==> config.mk <==
export PLATFORM = ihp-sg13g2
export DESIGN_NAME = block_pingpong_reorder
export DESIGN_NICKNAME = d
export VERILOG_FILES = /design/src/rtl/block_pingpong_reorder.sv
export SDC_FILE = /design/constraint.sdc
export NUM_CORES = 1
export LEC_CHECK = 0
export ABC_AREA = 1
export BUFFER_PORTS_ARGS = -buffer_cell sg13g2_buf_2
export CELL_PAD_IN_SITES_DETAIL_PLACEMENT = 1
export CELL_PAD_IN_SITES_GLOBAL_PLACEMENT = 1
export CORE_ASPECT_RATIO = 0.5
export CORE_MARGIN = 20
export CORE_UTILIZATION = 29
export CTS_BUF_LIST = sg13g2_buf_2 sg13g2_buf_4 sg13g2_buf_8
export DETAILED_ROUTE_END_ITERATION = 8
export PLACE_DENSITY_LB_ADDON = 0.1
export SLEW_MARGIN = 20
export SYNTH_ARGS = -nofsm -noshare
export SYNTH_HDL_FRONTEND = slang
export SYNTH_SLANG_ARGS = --single-unit
==> constraint.sdc <==
create_clock -name clock -period 2.9 [get_ports clock]
set_input_delay 0.145 -clock clock [delete_from_list [all_inputs] [get_ports clock]]
set_output_delay 0.145 -clock clock [all_outputs]
set_load 0.02 [all_outputs]
==> src/rtl/block_pingpong_reorder.sv <==
// block_pingpong_reorder: double-buffered BLK_DIM x BLK_DIM block buffer.
// Samples arrive in raster order. Each completed block is emitted in raster,
// transpose or zigzag order, selected by in_mode on the block's first sample.
// While one bank drains, the other bank fills.
// Optional build macro: BLKBUF_LEVEL_SHIFT_EN subtracts 2^(DATA_WIDTH-1) from
// every emitted sample (JPEG level shift). Handshake timing is the same with
// or without it.
module block_pingpong_reorder #(
  parameter int DATA_WIDTH = 8,
  parameter int BLK_DIM    = 8,
  parameter int IDX_W      = $clog2(BLK_DIM * BLK_DIM)
) (
  input  logic                  clock,
  input  logic                  reset_n,
  input  logic                  in_valid,
  output logic                  in_ready,
  input  logic [DATA_WIDTH-1:0] in_data,
  input  logic [1:0]            in_mode,
  output logic                  out_valid,
  input  logic                  out_ready,
  output logic [DATA_WIDTH-1:0] out_data,
  output logic [IDX_W-1:0]      out_idx,
  output logic                  out_last,
  output logic                  busy
);

  localparam int DEPTH = BLK_DIM * BLK_DIM;
  // BLK_DIM is a power of two, so the row and column split the index evenly.
  localparam int LOG_DIM = IDX_W / 2;
  localparam logic [IDX_W-1:0] LAST_IDX = IDX_W'(DEPTH - 1);
  localparam logic [IDX_W-1:0] ZERO_IDX = {IDX_W{1'b0}};
  localparam logic [IDX_W-1:0] ONE_IDX  = IDX_W'(1'b1);

  typedef enum logic {
    R_IDLE  = 1'b0,
    R_DRAIN = 1'b1
  } rd_state_e;

  // k-th raster address of the JPEG zigzag walk. Even anti-diagonals run
  // bottom-left to top-right, odd ones top-right to bottom-left.
  function automatic int zz_at(input int k);
    int n;
    int r;
    int c;
    int result;
    n      = 0;
    result = 0;
    for (int s = 0; s < 2 * BLK_DIM - 1; s++) begin
      for (int i = 0; i < BLK_DIM; i++) begin
        if (s % 2 == 0) begin
          r = ((s < BLK_DIM) ? s : BLK_DIM - 1) - i;
          c = s - r;
        end else begin
          c = ((s < BLK_DIM) ? s : BLK_DIM - 1) - i;
          r = s - c;
        end
        if (r >= 0 && c >= 0 && r < BLK_DIM && c < BLK_DIM) begin
          if (n == k) begin
            result = r * BLK_DIM + c;
          end
          n = n + 1;
        end
      end
    end
    return result;
  endfunction

  logic [DATA_WIDTH-1:0] mem_r [2][DEPTH];
  logic [1:0]            full_r;
  logic [1:0]            full_s;
  logic [1:0]            mode_r [2];
  logic                  wr_bank_r;
  logic [IDX_W-1:0]      wr_cnt_r;
  logic                  rd_bank_r;
  logic [IDX_W-1:0]      rd_cnt_r;
  rd_state_e             state_r;
  rd_state_e             state_s;

  logic                  out_valid_r;
  logic [DATA_WIDTH-1:0] out_data_r;
  logic [IDX_W-1:0]      out_idx_r;
  logic                  out_last_r;

  logic                  in_ready_s;
  logic                  wr_fire_s;
  logic                  wr_last_s;
  logic                  rd_fire_s;
  logic                  rd_done_s;
  logic                  valid_s;
  logic                  load_s;
  logic                  load_bank_s;
  logic [IDX_W-1:0]      load_cnt_s;
  logic [1:0]            load_mode_s;
  logic [IDX_W-1:0]      load_addr_s;
  logic [DATA_WIDTH-1:0] load_raw_s;
  logic [DATA_WIDTH-1:0] load_data_s;
  logic [IDX_W-1:0]      zz_s [DEPTH];

  for (genvar k = 0; k < DEPTH; k++) begin : g_zz
    localparam int ZZ_ADDR = zz_at(k);
    assign zz_s[k] = ZZ_ADDR[IDX_W-1:0];
  end

  assign in_ready_s = ~full_r[wr_bank_r];
  assign wr_fire_s  = in_valid & in_ready_s;
  assign wr_last_s  = wr_fire_s & (wr_cnt_r == LAST_IDX);
  assign rd_fire_s  = out_valid_r & out_ready;

`ifdef BLKBUF_LEVEL_SHIFT_EN
  localparam logic [DATA_WIDTH-1:0] MSB_MASK = DATA_WIDTH'(1'b1) << (DATA_WIDTH - 1);
  // Flipping the MSB is the same as subtracting 2^(DATA_WIDTH-1) modulo 2^DATA_WIDTH.
  assign load_data_s = load_raw_s ^ MSB_MASK;
`else
  assign load_data_s = load_raw_s;
`endif

  // Sample storage: write-only on the fill side, no reset needed.
  always_ff @(posedge clock) begin
    if (wr_fire_s) begin
      mem_r[wr_bank_r][wr_cnt_r] <= in_data;
    end
  end

  // Full flags: set by the final write of a bank, cleared by its final read.
  always_comb begin
    full_s = full_r;
    for (int b = 0; b < 2; b++) begin
      full_s[b] = (wr_last_s && (wr_bank_r == 1'(b))) ||
                  (full_r[b] && !(rd_done_s && (rd_bank_r == 1'(b))));
    end
  end

  // Fill-side pointers, per-bank mode latch and full flags.
  always_ff @(posedge clock or negedge reset_n) begin
    if (!reset_n) begin
      full_r    <= 2'b00;
      mode_r[0] <= 2'd0;
      mode_r[1] <= 2'd0;
      wr_bank_r <= 1'b0;
      wr_cnt_r  <= ZERO_IDX;
    end else begin
      full_r <= full_s;
      if (wr_fire_s) begin
        if (wr_cnt_r == ZERO_IDX) begin
          mode_r[wr_bank_r] <= in_mode;
        end
        if (wr_cnt_r == LAST_IDX) begin
          wr_cnt_r  <= ZERO_IDX;
          wr_bank_r <= ~wr_bank_r;
        end else begin
          wr_cnt_r <= wr_cnt_r + ONE_IDX;
        end
      end
    end
  end

  // Drain FSM next state and prefetch decision for the output register.
  always_comb begin
    state_s     = state_r;
    valid_s     = out_valid_r;
    load_s      = 1'b0;
    load_bank_s = rd_bank_r;
    load_cnt_s  = rd_cnt_r;
    rd_done_s   = 1'b0;
    case (state_r)
      R_IDLE: begin
        state_s = full_r[rd_bank_r] ? R_DRAIN : R_IDLE;
      end
      R_DRAIN: begin
        if (!out_valid_r) begin
          // First sample of a freshly entered drain.
          load_s  = 1'b1;
          valid_s = 1'b1;
        end else if (rd_fire_s) begin
          if (rd_cnt_r == LAST_IDX) begin
            rd_done_s   = 1'b1;
            load_bank_s = ~rd_bank_r;
            load_cnt_s  = ZERO_IDX;
            if (full_r[~rd_bank_r]) begin
              // Other bank already waiting: continue without a bubble.
              load_s  = 1'b1;
              valid_s = 1'b1;
            end else begin
              valid_s = 1'b0;
              state_s = R_IDLE;
            end
          end else begin
            load_s     = 1'b1;
            load_cnt_s = rd_cnt_r + ONE_IDX;
          end
        end else begin
          load_s = 1'b0;
        end
      end
      default: begin
        state_s = R_IDLE;
      end
    endcase
  end

  // Read address map and bank read for the sample being prefetched.
  always_comb begin
    load_mode_s = mode_r[load_bank_s];
    case (load_mode_s)
      2'd1:    load_addr_s = {load_cnt_s[LOG_DIM-1:0], load_cnt_s[IDX_W-1:LOG_DIM]};
      2'd2:    load_addr_s = zz_s[load_cnt_s];
      default: load_addr_s = load_cnt_s;
    endcase
    load_raw_s = mem_r[load_bank_s][load_addr_s];
  end

  // Drain state, read pointers and registered output stage.
  always_ff @(posedge clock or negedge reset_n) begin
    if (!reset_n) begin
      state_r     <= R_IDLE;
      rd_bank_r   <= 1'b0;
      rd_cnt_r    <= ZERO_IDX;
      out_valid_r <= 1'b0;
      out_data_r  <= {DATA_WIDTH{1'b0}};
      out_idx_r   <= ZERO_IDX;
      out_last_r  <= 1'b0;
    end else begin
      state_r     <= state_s;
      out_valid_r <= valid_s;
      if (load_s) begin
        rd_bank_r  <= load_bank_s;
        rd_cnt_r   <= load_cnt_s;
        out_data_r <= load_data_s;
        out_idx_r  <= load_addr_s;
        out_last_r <= (load_cnt_s == LAST_IDX);
      end else if (rd_done_s) begin
        rd_bank_r <= ~rd_bank_r;
        rd_cnt_r  <= ZERO_IDX;
      end
    end
  end

  assign in_ready  = in_ready_s;
  assign out_valid = out_valid_r;
  assign out_data  = out_data_r;
  assign out_idx   = out_idx_r;
  assign out_last  = out_last_r;
  assign busy      = full_r[0] | full_r[1] | (wr_cnt_r != ZERO_IDX);

endmodule

==> qor.yml, run 1 <==
status: "completed"
cts.clk_slew.worst_paths_ns: 0.04
grt_antenna_before_repair: 0
gp_congestion: 0.478
clock_skew_ns: 0.0223
dieArea_mm2: 0.391
path_cells: "nand2_1 > nor2_1 > nand2_2 > xnor2_1 > buf_4 > buf_2 > nor2_2 > nand2_1 > nor2b_1 > a21oi_2 > nand2_1 > nand2_2 > buf_16 > buf_8 > buf_2 > a21oi_1 > nand2b_1 > nand3_1 > nand3_1 > buf_4 > nand3_1 > nand2_1 > nand2_2 > nand2_2"
clockBufferDepth: 4
die_w_um: 865
yosysWarnings: 1
worstSetupStartpoint: "rd_cnt_r[3]$_DFFE_PN0P_"
peakVddDrop_v: 0.0236
synthDistinctLibCells: 34
die_h_um: 452
fmax_mhz: 357
track_usage: 0.0879
n_antenna_cell: 0
whs_path_depth: 4
post-route-min-period_ns: 2.80
slowest_stage: "nand3_1"
layout-drive-gt1-share: 0.0841
avgSynthCellArea_um2: 15.4
layout_commonest_cell: "nand2_1"
synthTopCellsByArea: "dfrbpq_1 53%, nand2_1 13%, o21ai_1 11%"
cap_violations: 0
finalHoldViolCount: 0
post-route-period-util: 0.966
tightest_slew_ns: 0.568
reg2regPathDepth: 24
grt_max_degree: 9
drt-initial-drc-count: 1834
post-place-ws_ns: -0.465
powerDensity_mw_per_mm2: 546
viasPerCell: 5.70
mostFrequentLayoutCells: "1779 x nand2_1, 1151 x o21ai_1, 1057 x dfrbpq_1, 1024 x tiehi, 750 x buf_1"
seq_area_frac_synth: 0.527
cts_buffers: 174
drt-total-wl_um: 273000
criticalPathCategory: "reg -> reg"
p_leak_nw: 13600
post_synth_inst_count: 6392
path_max_fanout: 8
drcViolationCount: 0
clock_sinks: 1061
drt-pass1-iter-count: 4
vias: 46100
start_util: 0.293
cts_tree: "built"
wl_per_cell_um: 33.8
drv_fanout: 0
cts-htree-levels: 5
drv_slew: 0
cp-start-kind: "register"
cp-endpoint: "out_data[4]$_DFFE_PN0P_"
core_region_area_mm2: 0.336
layout.nets: 8094
numPortBuffers: 31
drtAntennaViolNets: 0
hpwl_um: 216000
slew_headroom: 0.774
yosysTopAreaCellShare: 0.527
ios: 32
hold_ws_ns: 0.153
arrival_ns: 3.14
rrSetupSlack_ns: 0.1
ys_seq_elements: 1061
synth_top_area_cell: "dfrbpq_1"
tns_ns: 0
finalSetupViolCount: 0
clockRootBuffer: "buf_8"
clk_latency_ns: 0.46
synth_area_mm2: 0.0986
grt_pass1_wl_um: 397000
rr_startpoint: "rd_cnt_r[3]$_DFFE_PN0P_"
worstPathRequired_ns: 3.24
syn2layout_area_growth_pct: 16.9
total_power_mw: 62.9
layout_setup_ws_ns: 0.0986
well_tap_count: 0
worst_setup_path_end_kind: "register"
slowest_delay_ns: 0.26
rows: 108
r2r_end: "out_data[4]$_DFFE_PN0P_"
hold_class: "in -> reg"
overflow: 0
rsz0062_at_grt: "true"
grt_pass1_vias: 50400
[state kept, by name, summed over array words and instances, names as in the netlist, 2 cells and up]
register and count:
out_data 8, full_r 2, mem_r 1024, mode_r 4, rd_cnt_r 6, out_idx 6
wr_cnt_r 6
[layout make-up]
type | instances | area (um2)
Timing Repair Buffer | 1152 | 11600
Tie cell | 1024 | 7430
Multi-Input combinational cell | 4600 | 39400
Fill cell | 24300 | 221000
Inverter | 67 | 428
Sequential cell | 1061 | 52000
Clock inverter | 2 | 12.7
Clock buffer | 189 | 4460
[through the flow]
stage / cell area, um2 / util / instances
2_1_floorplan: 106000 / - / 7415
3_3_place_gp: 109000 / 0.325 / 7848
3_5_place_dp: 109000 / 0.325 / 7849
4_1_cts: 114000 / 0.340 / 8064
5_1_grt: 115000 / 0.343 / 8095
6_report: 115000 / 0.343 / 8095
[logic make-up (layout without fill, tap and decap cells)]
family / Yosys count / in the layout / synth area share
compound gates: 1490 / 1490 / 0.138
xor+xnor: 9 / 9 / 0.00132
buf+inv: 730 / 1410 / 0.0759
flops: 1061 / 1061 / 0.527
mux: 88 / 88 / 0.0162
other cells: 1 / 1024 / 0.0000736
simple gates: 3013 / 3013 / 0.242
[cells in the mapped netlist (all sizes together)]
library cell	instances
a21o	4
nor2	174
a22oi	15
nand2	1836
dfrbpq	1061
inv	67
nand3	531
a221oi	2
and2	1
nor3	18
nand4	1
tiehi	1
nor2b	212
nand3b	1
or3	1
xnor2	9
buf	663
o21ai	1151
mux2	88
nand2b	238
a21oi	318
[critical path, delay by kind of cell, from the launching register on]
family | cells | cell delay, ns
DFF | 1 | 0.21
buffers and inverters | 6 | 0.71
AOI/OAI and AO/OA | 2 | 0.16
and+or+nand+nor | 15 | 1.39
xor gates and xnor gates | 1 | 0.20
[where the power goes]
| part | switching [mW] | internal (mW) | total (mW) |
|---|---|---|---|
| clock | 4.12 | 4.81 | 8.95 |
| sequential | 1.62 | 26.4 | 28.0 |
| combinational | 15.3 | 10.7 | 26.0 |
[worst min-delay path by stage]
stage	from	to	slack [ns]
final	in_valid	wr_cnt_r[0]$_DFFE_PN0P_	0.15
after global routing	in_valid	wr_cnt_r[0]$_DFFE_PN0P_	0.07
after CTS	in_valid	wr_cnt_r[0]$_DFFE_PN0P_	0.05
after detailed placement	mem_r[1][82]$_DFFE_PP_	mem_r[1][82]$_DFFE_PP_	0.28
after global placement	mem_r[1][482]$_DFFE_PP_	mem_r[1][482]$_DFFE_PP_	0.27
after floorplan	reset_n	full_r[0]$_DFF_PN0_	0.24
[repair_timing]
item | in CTS | in global routing
endpoints found under the hold margin | 22 | 0
pin swaps | 24 | 70
setup buffers | 17 | 34
gates resized for setup | 50 | 117
cloned | 0 | 0
endpoints found under the setup margin | 8 | 8
hold buffers | 12 | 0
[layer usage]
layer / GRT usage / up-vias / routed length [um]
Metal1: - / 24200 / -
Metal2: 0.191 / 21500 / 134000
Metal3: 0.161 / 373 / 136000
Metal5: 0.000476 / - / 478
Metal4: 0.00105 / 10 / 2880
Power figures use the tool's default switching activity.
==> inputs of run 2 (changes only) <==
--- a/config.mk
+++ b/config.mk
@@ -7,6 +7,7 @@
 export LEC_CHECK = 0
 export ABC_AREA = 1
 export BUFFER_PORTS_ARGS = -buffer_cell sg13g2_buf_2
+export CAP_MARGIN = 40
 export CELL_PAD_IN_SITES_DETAIL_PLACEMENT = 1
 export CELL_PAD_IN_SITES_GLOBAL_PLACEMENT = 1
 export CORE_ASPECT_RATIO = 0.5
@@ -15,6 +16,7 @@
 export CTS_BUF_LIST = sg13g2_buf_2 sg13g2_buf_4 sg13g2_buf_8
 export DETAILED_ROUTE_END_ITERATION = 8
 export PLACE_DENSITY_LB_ADDON = 0.1
+export SETUP_SLACK_MARGIN = 0.15
 export SLEW_MARGIN = 20
 export SYNTH_ARGS = -nofsm -noshare
 export SYNTH_HDL_FRONTEND = slang
==> constraint.sdc (replaced) <==
create_clock -name clock -period 3.6 [get_ports clock]
set_input_delay 0.18 -clock clock [delete_from_list [all_inputs] [get_ports clock]]
set_output_delay 0.18 -clock clock [all_outputs]
set_load 0.02 [all_outputs]
==> run 2 against run 1 <==
  * Register-to-register slack better by 0.27 ns
  * Via count shrank 1.5%
  * Sequential power fell by 19%
  * Worst hold slack better by 0.12 ns
  * Clock skew is 0.0024 ns higher
  * Count of clock-buffer cells in the layout is the same
  * Sequential share of layout area grew 1.6 points
  * Cell count down 2.3%
  * Power is 24% lower
  * Critical endpoint is now out_data[3]$_DFFE_PN0P_
==> qor.yml, run 2 (synthesis results as in run 1) <==
cp-start-kind: "register"
gp_congestion: 0.466  # -2.5%
clk_latency_ns: 0.47  # about the same
viasPerCell: 5.75  # +0.84%
rsz0062_at_grt: "true"
slew_headroom: 0.726  # -0.0475
hold_path_startpoint: "in_data[6]"
wl_metal2_um: 131000  # -2.0%
total_power_mw: 47.5  # -24%
hpwl_um: 214000  # -1.0%
final_util: 0.331  # -0.0120
drt-initial-drc-count: 1552  # -15%
tns_ns: 0  # unchanged
ios: 32  # unchanged
final-instance-count-excl-fill: 7910  # -2.3%
whs_path_depth: 4  # unchanged
p_comb_frac: 0.373  # -0.040
sw_frac_of_total: 0.343  # +0.00905
cts_tree: "built"
rrSetupSlack_ns: 0.37  # +0.27 ns
core_region_area_mm2: 0.336  # unchanged
grt_max_degree: 9  # unchanged
post-route-period-util: 0.898  # -0.0677
wl_metal3_um: 136000  # -0.39%
clock_sinks: 1061  # unchanged
peakVddDrop_v: 0.0177  # -25%
p_seq_frac: 0.475  # +0.030
largest_reg_flops: 1024  # unchanged
die_h_um: 452  # unchanged
worst_hold_path.endpoint: "mem_r[1][6]$_DFFE_PP_"
cap_violations: 0  # unchanged
p_sw_mw: 16.3  # -22%
cts.clk_slew.worst_paths_ns: 0.03  # about the same
regMostFlops: "mem_r"
powerDensity_mw_per_mm2: 427  # -22%
post-place-ws_ns: 0.0785  # +0.544 ns
track_usage: 0.0870  # -0.000964
n_antenna_cell: 0  # unchanged
rows: 108  # unchanged
die_w_um: 865  # unchanged
finalHoldViolCount: 0  # unchanged
grt_pass1_wl_um: 391000  # -1.4%
grt_antenna_before_repair: 1  # +1
drv_fanout: 0  # unchanged
criticalPathCategory: "reg -> reg"
worst_setup_path_end_kind: "register"
rr_startpoint: "out_valid$_DFFE_PN0P_"
mostFrequentLayoutCells: "1808 x nand2_1, 1151 x o21ai_1, 1061 x dfrbpq_1, 1024 x tiehi, 792 x buf_1"
dp_cells: 7690  # -2.0%
fmax_mhz: 309  # -13%
drv_slew: 0  # unchanged
arrival_ns: 3.56  # +0.42 ns
p_leak_nw: 13800  # +1.2%
overflow: 0  # unchanged
r2r_end: "out_data[3]$_DFFE_PN0P_"
cts_buffers: 174  # unchanged
drt-total-wl_um: 270000  # -1.2%
numPortBuffers: 31  # unchanged
post-route-min-period_ns: 3.23  # +0.432 ns
drcViolationCount: 0  # unchanged
drtAntennaViolNets: 0  # unchanged
start_util: 0.293  # unchanged
layout.nets: 7909  # -2.3%
clockRootBuffer: "buf_8"
clock_skew_ns: 0.0247  # +0.00242 ns
reg2regPathDepth: 25  # +4.2%
clockBufferDepth: 4  # unchanged
cts-htree-levels: 5  # unchanged
wl_metal4_um: 2400  # -17%
layout-drive-gt1-share: 0.0511  # -0.0331
path_max_fanout: 8  # unchanged
well_tap_count: 0  # unchanged
hold_class: "in -> reg"
tightest_slew_ns: 0.687  # +0.119 ns
layout_commonest_cell: "nand2_1"
grt_pass1_vias: 49400  # -1.9%
internal_power_mw: 31.2  # -26%
finalSetupViolCount: 0  # unchanged
p_clk_frac: 0.152  # +0.010
worstPathRequired_ns: 3.93  # +0.69 ns
syn2layout_area_growth_pct: 12.8
status: "completed"
drt-pass1-iter-count: 5  # +1
layout_setup_ws_ns: 0.366  # +0.268 ns
vias: 45400  # -1.5%
dieArea_mm2: 0.391  # unchanged
wl_per_cell_um: 34.1  # +1.1%
==> run 2: changes by cell type in the layout (fill, tap and decap cells not counted), moves of 29 or more <==
cell     delta
nand2_2    -29
nand2_1    +29
buf_4      -81
buf_1      +42
buf_8      -61
buf_2      -66
==> run 2: how the worst max path moves through the flow <==
stage / depth (start not counted) / startpoint / to / slack (ns)
after global routing: 26 / out_valid$_DFFE_PN0P_ / out_data[4]$_DFFE_PN0P_ / 0.06
after CTS: 24 / out_valid$_DFFE_PN0P_ / out_data[4]$_DFFE_PN0P_ / 0.20
after floorplan: 26 / out_valid$_DFFE_PN0P_ / out_data[1]$_DFFE_PN0P_ / 1.47
after global placement: 24 / out_ready / out_data[3]$_DFFE_PN0P_ / 0.1
after detailed placement: 26 / out_ready / out_data[2]$_DFFE_PN0P_ / 0.08
final: 25 / out_valid$_DFFE_PN0P_ / out_data[3]$_DFFE_PN0P_ / 0.37
==> run 2: worst max-delay path, stage by stage (launching register included) <==
cell      delay [ns]
dfrbpq_1        0.24
nand2_2         0.08
nor2_2          0.13
nand3_1         0.19
buf_1           0.14
nand2_2         0.12
inv_8           0.04
buf_1           0.14
nor2_1          0.08
nor2_1          0.06
nand2_1         0.04
nand2_1         0.07
nor2b_1         0.09
a21oi_2         0.09
a21oi_2         0.12
buf_4           0.19
buf_4           0.17
buf_2           0.16
nand3_1         0.17
nand3_1         0.08
nand3_1         0.24
nand3_1         0.19
nand3_1         0.12
nand2_2         0.06
nand2_2         0.04
nand2_1         0.04
==> run 2: repair_timing <==
item	CTS	global route
pin swaps	0	14
endpoints found under the setup margin	2	8
hold endpoints to repair	20	0
resized for setup	2	32
hold buffers	13	0
setup buffers	0	16
==> run 2: final cells by class <==
| class | count | area (um2) |
|---|---|---|
| inverters | 67 | 397 |
| flip-flops and latches | 1061 | 52000 |
| clock buffers | 189 | 4460 |
| fillers | 24500 | 225000 |
| repair buffers | 967 | 7810 |
| clock inverters | 2 | 12.7 |
| tie cells | 1024 | 7430 |
| multi-input cells | 4600 | 39200 |
==> run 2: power groups by stage <==
| stage | Sequential, mW | Combinational, mW | Clock, mW |
|---|---|---|---|
| after floorplan | 22.3 | 12.2 | 0 |
| after global placement | 22.7 | 17.7 | 0 |
| after detailed placement | 22.8 | 17.7 | 0 |
| after CTS | 22.6 | 17.8 | 7.38 |
| after global routing | 22.8 | 20.0 | 7.85 |
| final | 22.6 | 17.7 | 7.22 |
==> run 2: metrics by stage <==
| step | cell area [um2] | hold slack, ns |
|---|---|---|
| floorplan | 106000 | 0.266 |
| global placement | 106000 | 0.276 |
| detailed placement | 106000 | 0.279 |
| CTS | 111000 | 0.149 |
| global route | 111000 | 0.144 |
| finish | 111000 | 0.278 |
==> run 2: layer usage <==
metal	vias up	global-route usage	part of all wire
Metal3	355	0.161	0.50
Metal5	-	0.000850	0.0031
Metal1	23800	-	-
Metal2	21200	0.188	0.49
Metal4	16	0.000388	0.0089
==> inputs of run 3 (changes only) <==
--- a/config.mk
+++ b/config.mk
@@ -10,7 +10,6 @@
 export CAP_MARGIN = 40
 export CELL_PAD_IN_SITES_DETAIL_PLACEMENT = 1
 export CELL_PAD_IN_SITES_GLOBAL_PLACEMENT = 1
-export CORE_ASPECT_RATIO = 0.5
 export CORE_MARGIN = 20
 export CORE_UTILIZATION = 29
 export CTS_BUF_LIST = sg13g2_buf_2 sg13g2_buf_4 sg13g2_buf_8
==> run 3 against run 2 <==
  * The flow now finishes with violations (max-fanout violations)
  * Count of clock-buffer cells in the layout increased by 2
  * Critical path depth unchanged
  * Register-to-register slack improved by 0.04 ns
  * Power decreased by 1.0%
  * Utilization decreased by 0.16 points
  * Non-clock buffer count decreased by 27
  * Sequential share of layout area increased by 0.14 points
  * Clock power increased by 1%
  * Cell count decreased by 0.15%
  * Critical path type unchanged
  * Critical endpoint is now out_data[5]$_DFFE_PN0P_
==> qor.yml, run 3 (synthesis results as in run 1) <==
drt-pass1-iter-count: 4  # -1
die_w_um: 623  # -28%
cap_violations: 0  # unchanged
die_h_um: 623  # +38%
fin_area_mm2: 0.111  # -0.31%
layout.nets: 7892  # -0.21%
drtAntennaViolNets: 0  # unchanged
total_power_mw: 47.0  # -1.0%
largest_reg_flops: 1024  # unchanged
clock_sinks: 1061  # unchanged
placed_area_mm2: 0.106  # -0.33%
path_buf_inv: 7  # +1
cts.clk_slew.worst_paths_ns: 0.04  # about the same
cts-htree-levels: 5  # unchanged
post-route-min-period_ns: 3.19  # -0.0398 ns
rr_startpoint: "out_valid$_DFFE_PN0P_"
start_util: 0.293  # -0.000483
post-route-period-util: 0.887  # -0.0111
final_util: 0.329  # -0.00156
status: "complete, but fails checks"
well_tap_count: 0  # unchanged
arrival_ns: 3.59  # +0.03 ns
nFillCells: 24500  # +0.22%
fmax_mhz: 313  # +1.2%
drcViolationCount: 0  # unchanged
regMostFlops: "mem_r"
drv_slew: 0  # unchanged
sw_frac_of_total: 0.342  # -0.000726
layout-drive-gt1-share: 0.0447  # -0.00637
dp_cells: 7662  # -0.36%
peakVddDrop_v: 0.0196  # +11%
p_comb_frac: 0.365  # -0.008
layout_setup_ws_ns: 0.406  # +0.0398 ns
overflow: 0  # unchanged
track_usage: 0.0872  # +0.000249
slowest_delay_ns: 0.28  # +0.04 ns
criticalPathCategory: "reg -> reg"
cp_top_family: "simple AND/OR/NAND/NOR gates"
crit_top_cell: "nand3_1"
wl_per_cell_um: 33.7  # -1.2%
cts_buffers: 184  # +5.7%
core_region_area_mm2: 0.337  # +0.16%
vias: 45500  # +0.090%
tightest_slew_ns: 0.713  # +0.0266 ns
mostFrequentLayoutCells: "1808 x nand2_1, 1151 x o21ai_1, 1061 x dfrbpq_1, 1024 x tiehi, 818 x buf_1"
cp-start-kind: "register"
hold_ws_ns: 0.187  # -0.0901 ns
numPortBuffers: 31  # unchanged
layout_commonest_cell: "nand2_1"
p_sw_mw: 16.1  # -1.2%
rows: 153  # +42%
worstPathRequired_ns: 3.99  # +0.06 ns
reg2regPathDepth: 25  # unchanged
clk_latency_ns: 0.52  # +0.05 ns
cp-endpoint: "out_data[5]$_DFFE_PN0P_"
viasPerCell: 5.76  # +0.24%
worstSetupStartpoint: "out_valid$_DFFE_PN0P_"
clockRootBuffer: "buf_8"
rrSetupSlack_ns: 0.41  # +0.04 ns
final-instance-count-excl-fill: 7898  # -0.15%
ios: 32  # unchanged
gp_congestion: 0.462  # -0.94%
drt-total-wl_um: 266000  # -1.4%
grt_max_degree: 17  # +8
grt_pass1_vias: 49200  # -0.40%
path_max_fanout: 8  # unchanged
internal_power_mw: 30.9  # -0.92%
hpwl_um: 208000  # -2.7%
dieArea_mm2: 0.388  # -0.72%
grt_pass1_wl_um: 386000  # -1.5%
r2r_end: "out_data[5]$_DFFE_PN0P_"
powerDensity_mw_per_mm2: 424  # -0.72%
post-place-ws_ns: 0.216  # +0.138 ns
grt_antenna_before_repair: 9  # +8
rsz0062_at_grt: "true"
clock_skew_ns: 0.0265  # +0.00178 ns
syn2layout_area_growth_pct: 12.5
p_seq_frac: 0.480  # +0.005
p_leak_nw: 13900  # +0.46%
clockBufferDepth: 4  # unchanged
slew_headroom: 0.716  # -0.0106
drv_fanout: 2  # +2
drt-initial-drc-count: 1661  # +7.0%
p_clk_frac: 0.156  # +0.004
finalSetupViolCount: 0  # unchanged
worst_setup_path_end_kind: "register"
cp_num_cells: 25  # unchanged
hold_class: "in -> reg"
violations: "max-fanout violations"
tns_ns: 0  # unchanged
finalHoldViolCount: 0  # unchanged
slowest_stage: "buf_1"
cts_tree: "built"
run 3: power by group through the flow:
stage	logic, mW	registers [mW]	clock network [mW]
global route	19.4	22.8	7.94
global placement	17.2	22.7	0
CTS	17.4	22.6	7.46
finish	17.1	22.6	7.32
detailed placement	17.3	22.8	0
floorplan	12.2	22.3	0
run 3: metal layers:
| layer | global-route usage | wire length, um | vias to the layer above |
|---|---|---|---|
| Metal1 | - | - | 23800 |
| Metal2 | 0.201 | 138000 | 21300 |
| Metal3 | 0.151 | 126000 | 317 |
| Metal4 | 0.000180 | 2610 | 3 |
| Metal5 | 0 | 45 | - |
run 3: how the worst min path moves through the flow:
stage,from,end,slack (ns),cells after the start
floorplan,mem_r[0][187]$_DFFE_PP_,mem_r[0][187]$_DFFE_PP_,0.27,2
global placement,mem_r[0][234]$_DFFE_PP_,mem_r[0][234]$_DFFE_PP_,0.27,2
detailed placement,mem_r[1][221]$_DFFE_PP_,mem_r[1][221]$_DFFE_PP_,0.28,2
CTS,in_data[3],mem_r[1][3]$_DFFE_PP_,0.09,4
global route,in_data[3],mem_r[1][3]$_DFFE_PP_,0.10,4
finish,in_valid,wr_cnt_r[1]$_DFFE_PN0P_,0.19,5
run 3: layout make-up:
type | instances | area, um2 | area share
multi-input combinational | 4600 | 39200 | 0.353
clock inverter | 14 | 85.3 | 0.000769
sequential | 1061 | 52000 | 0.469
inverter | 67 | 397 | 0.00358
antenna | 1 | 5.44 | 0.0000491
timing repair buffer | 940 | 7360 | 0.0664
clock buffer | 191 | 4510 | 0.0406
tie | 1024 | 7430 | 0.0670
run 3: tightest hold or removal path, cell delays in order:
cell,delay (ns)
buf_2,0.06
nand2_1,0.12
inv_1,0.17
a21oi_1,0.10
nor2_1,0.04
run 3: repair_timing:
| item | in CTS | in global routing |
|---|---|---|
| endpoints found under the setup margin | 0 | 8 |
| setup buffers | 0 | 18 |
| resized for setup | 0 | 18 |
| hold buffers | 12 | 0 |
| endpoints found under the hold margin | 19 | 0 |
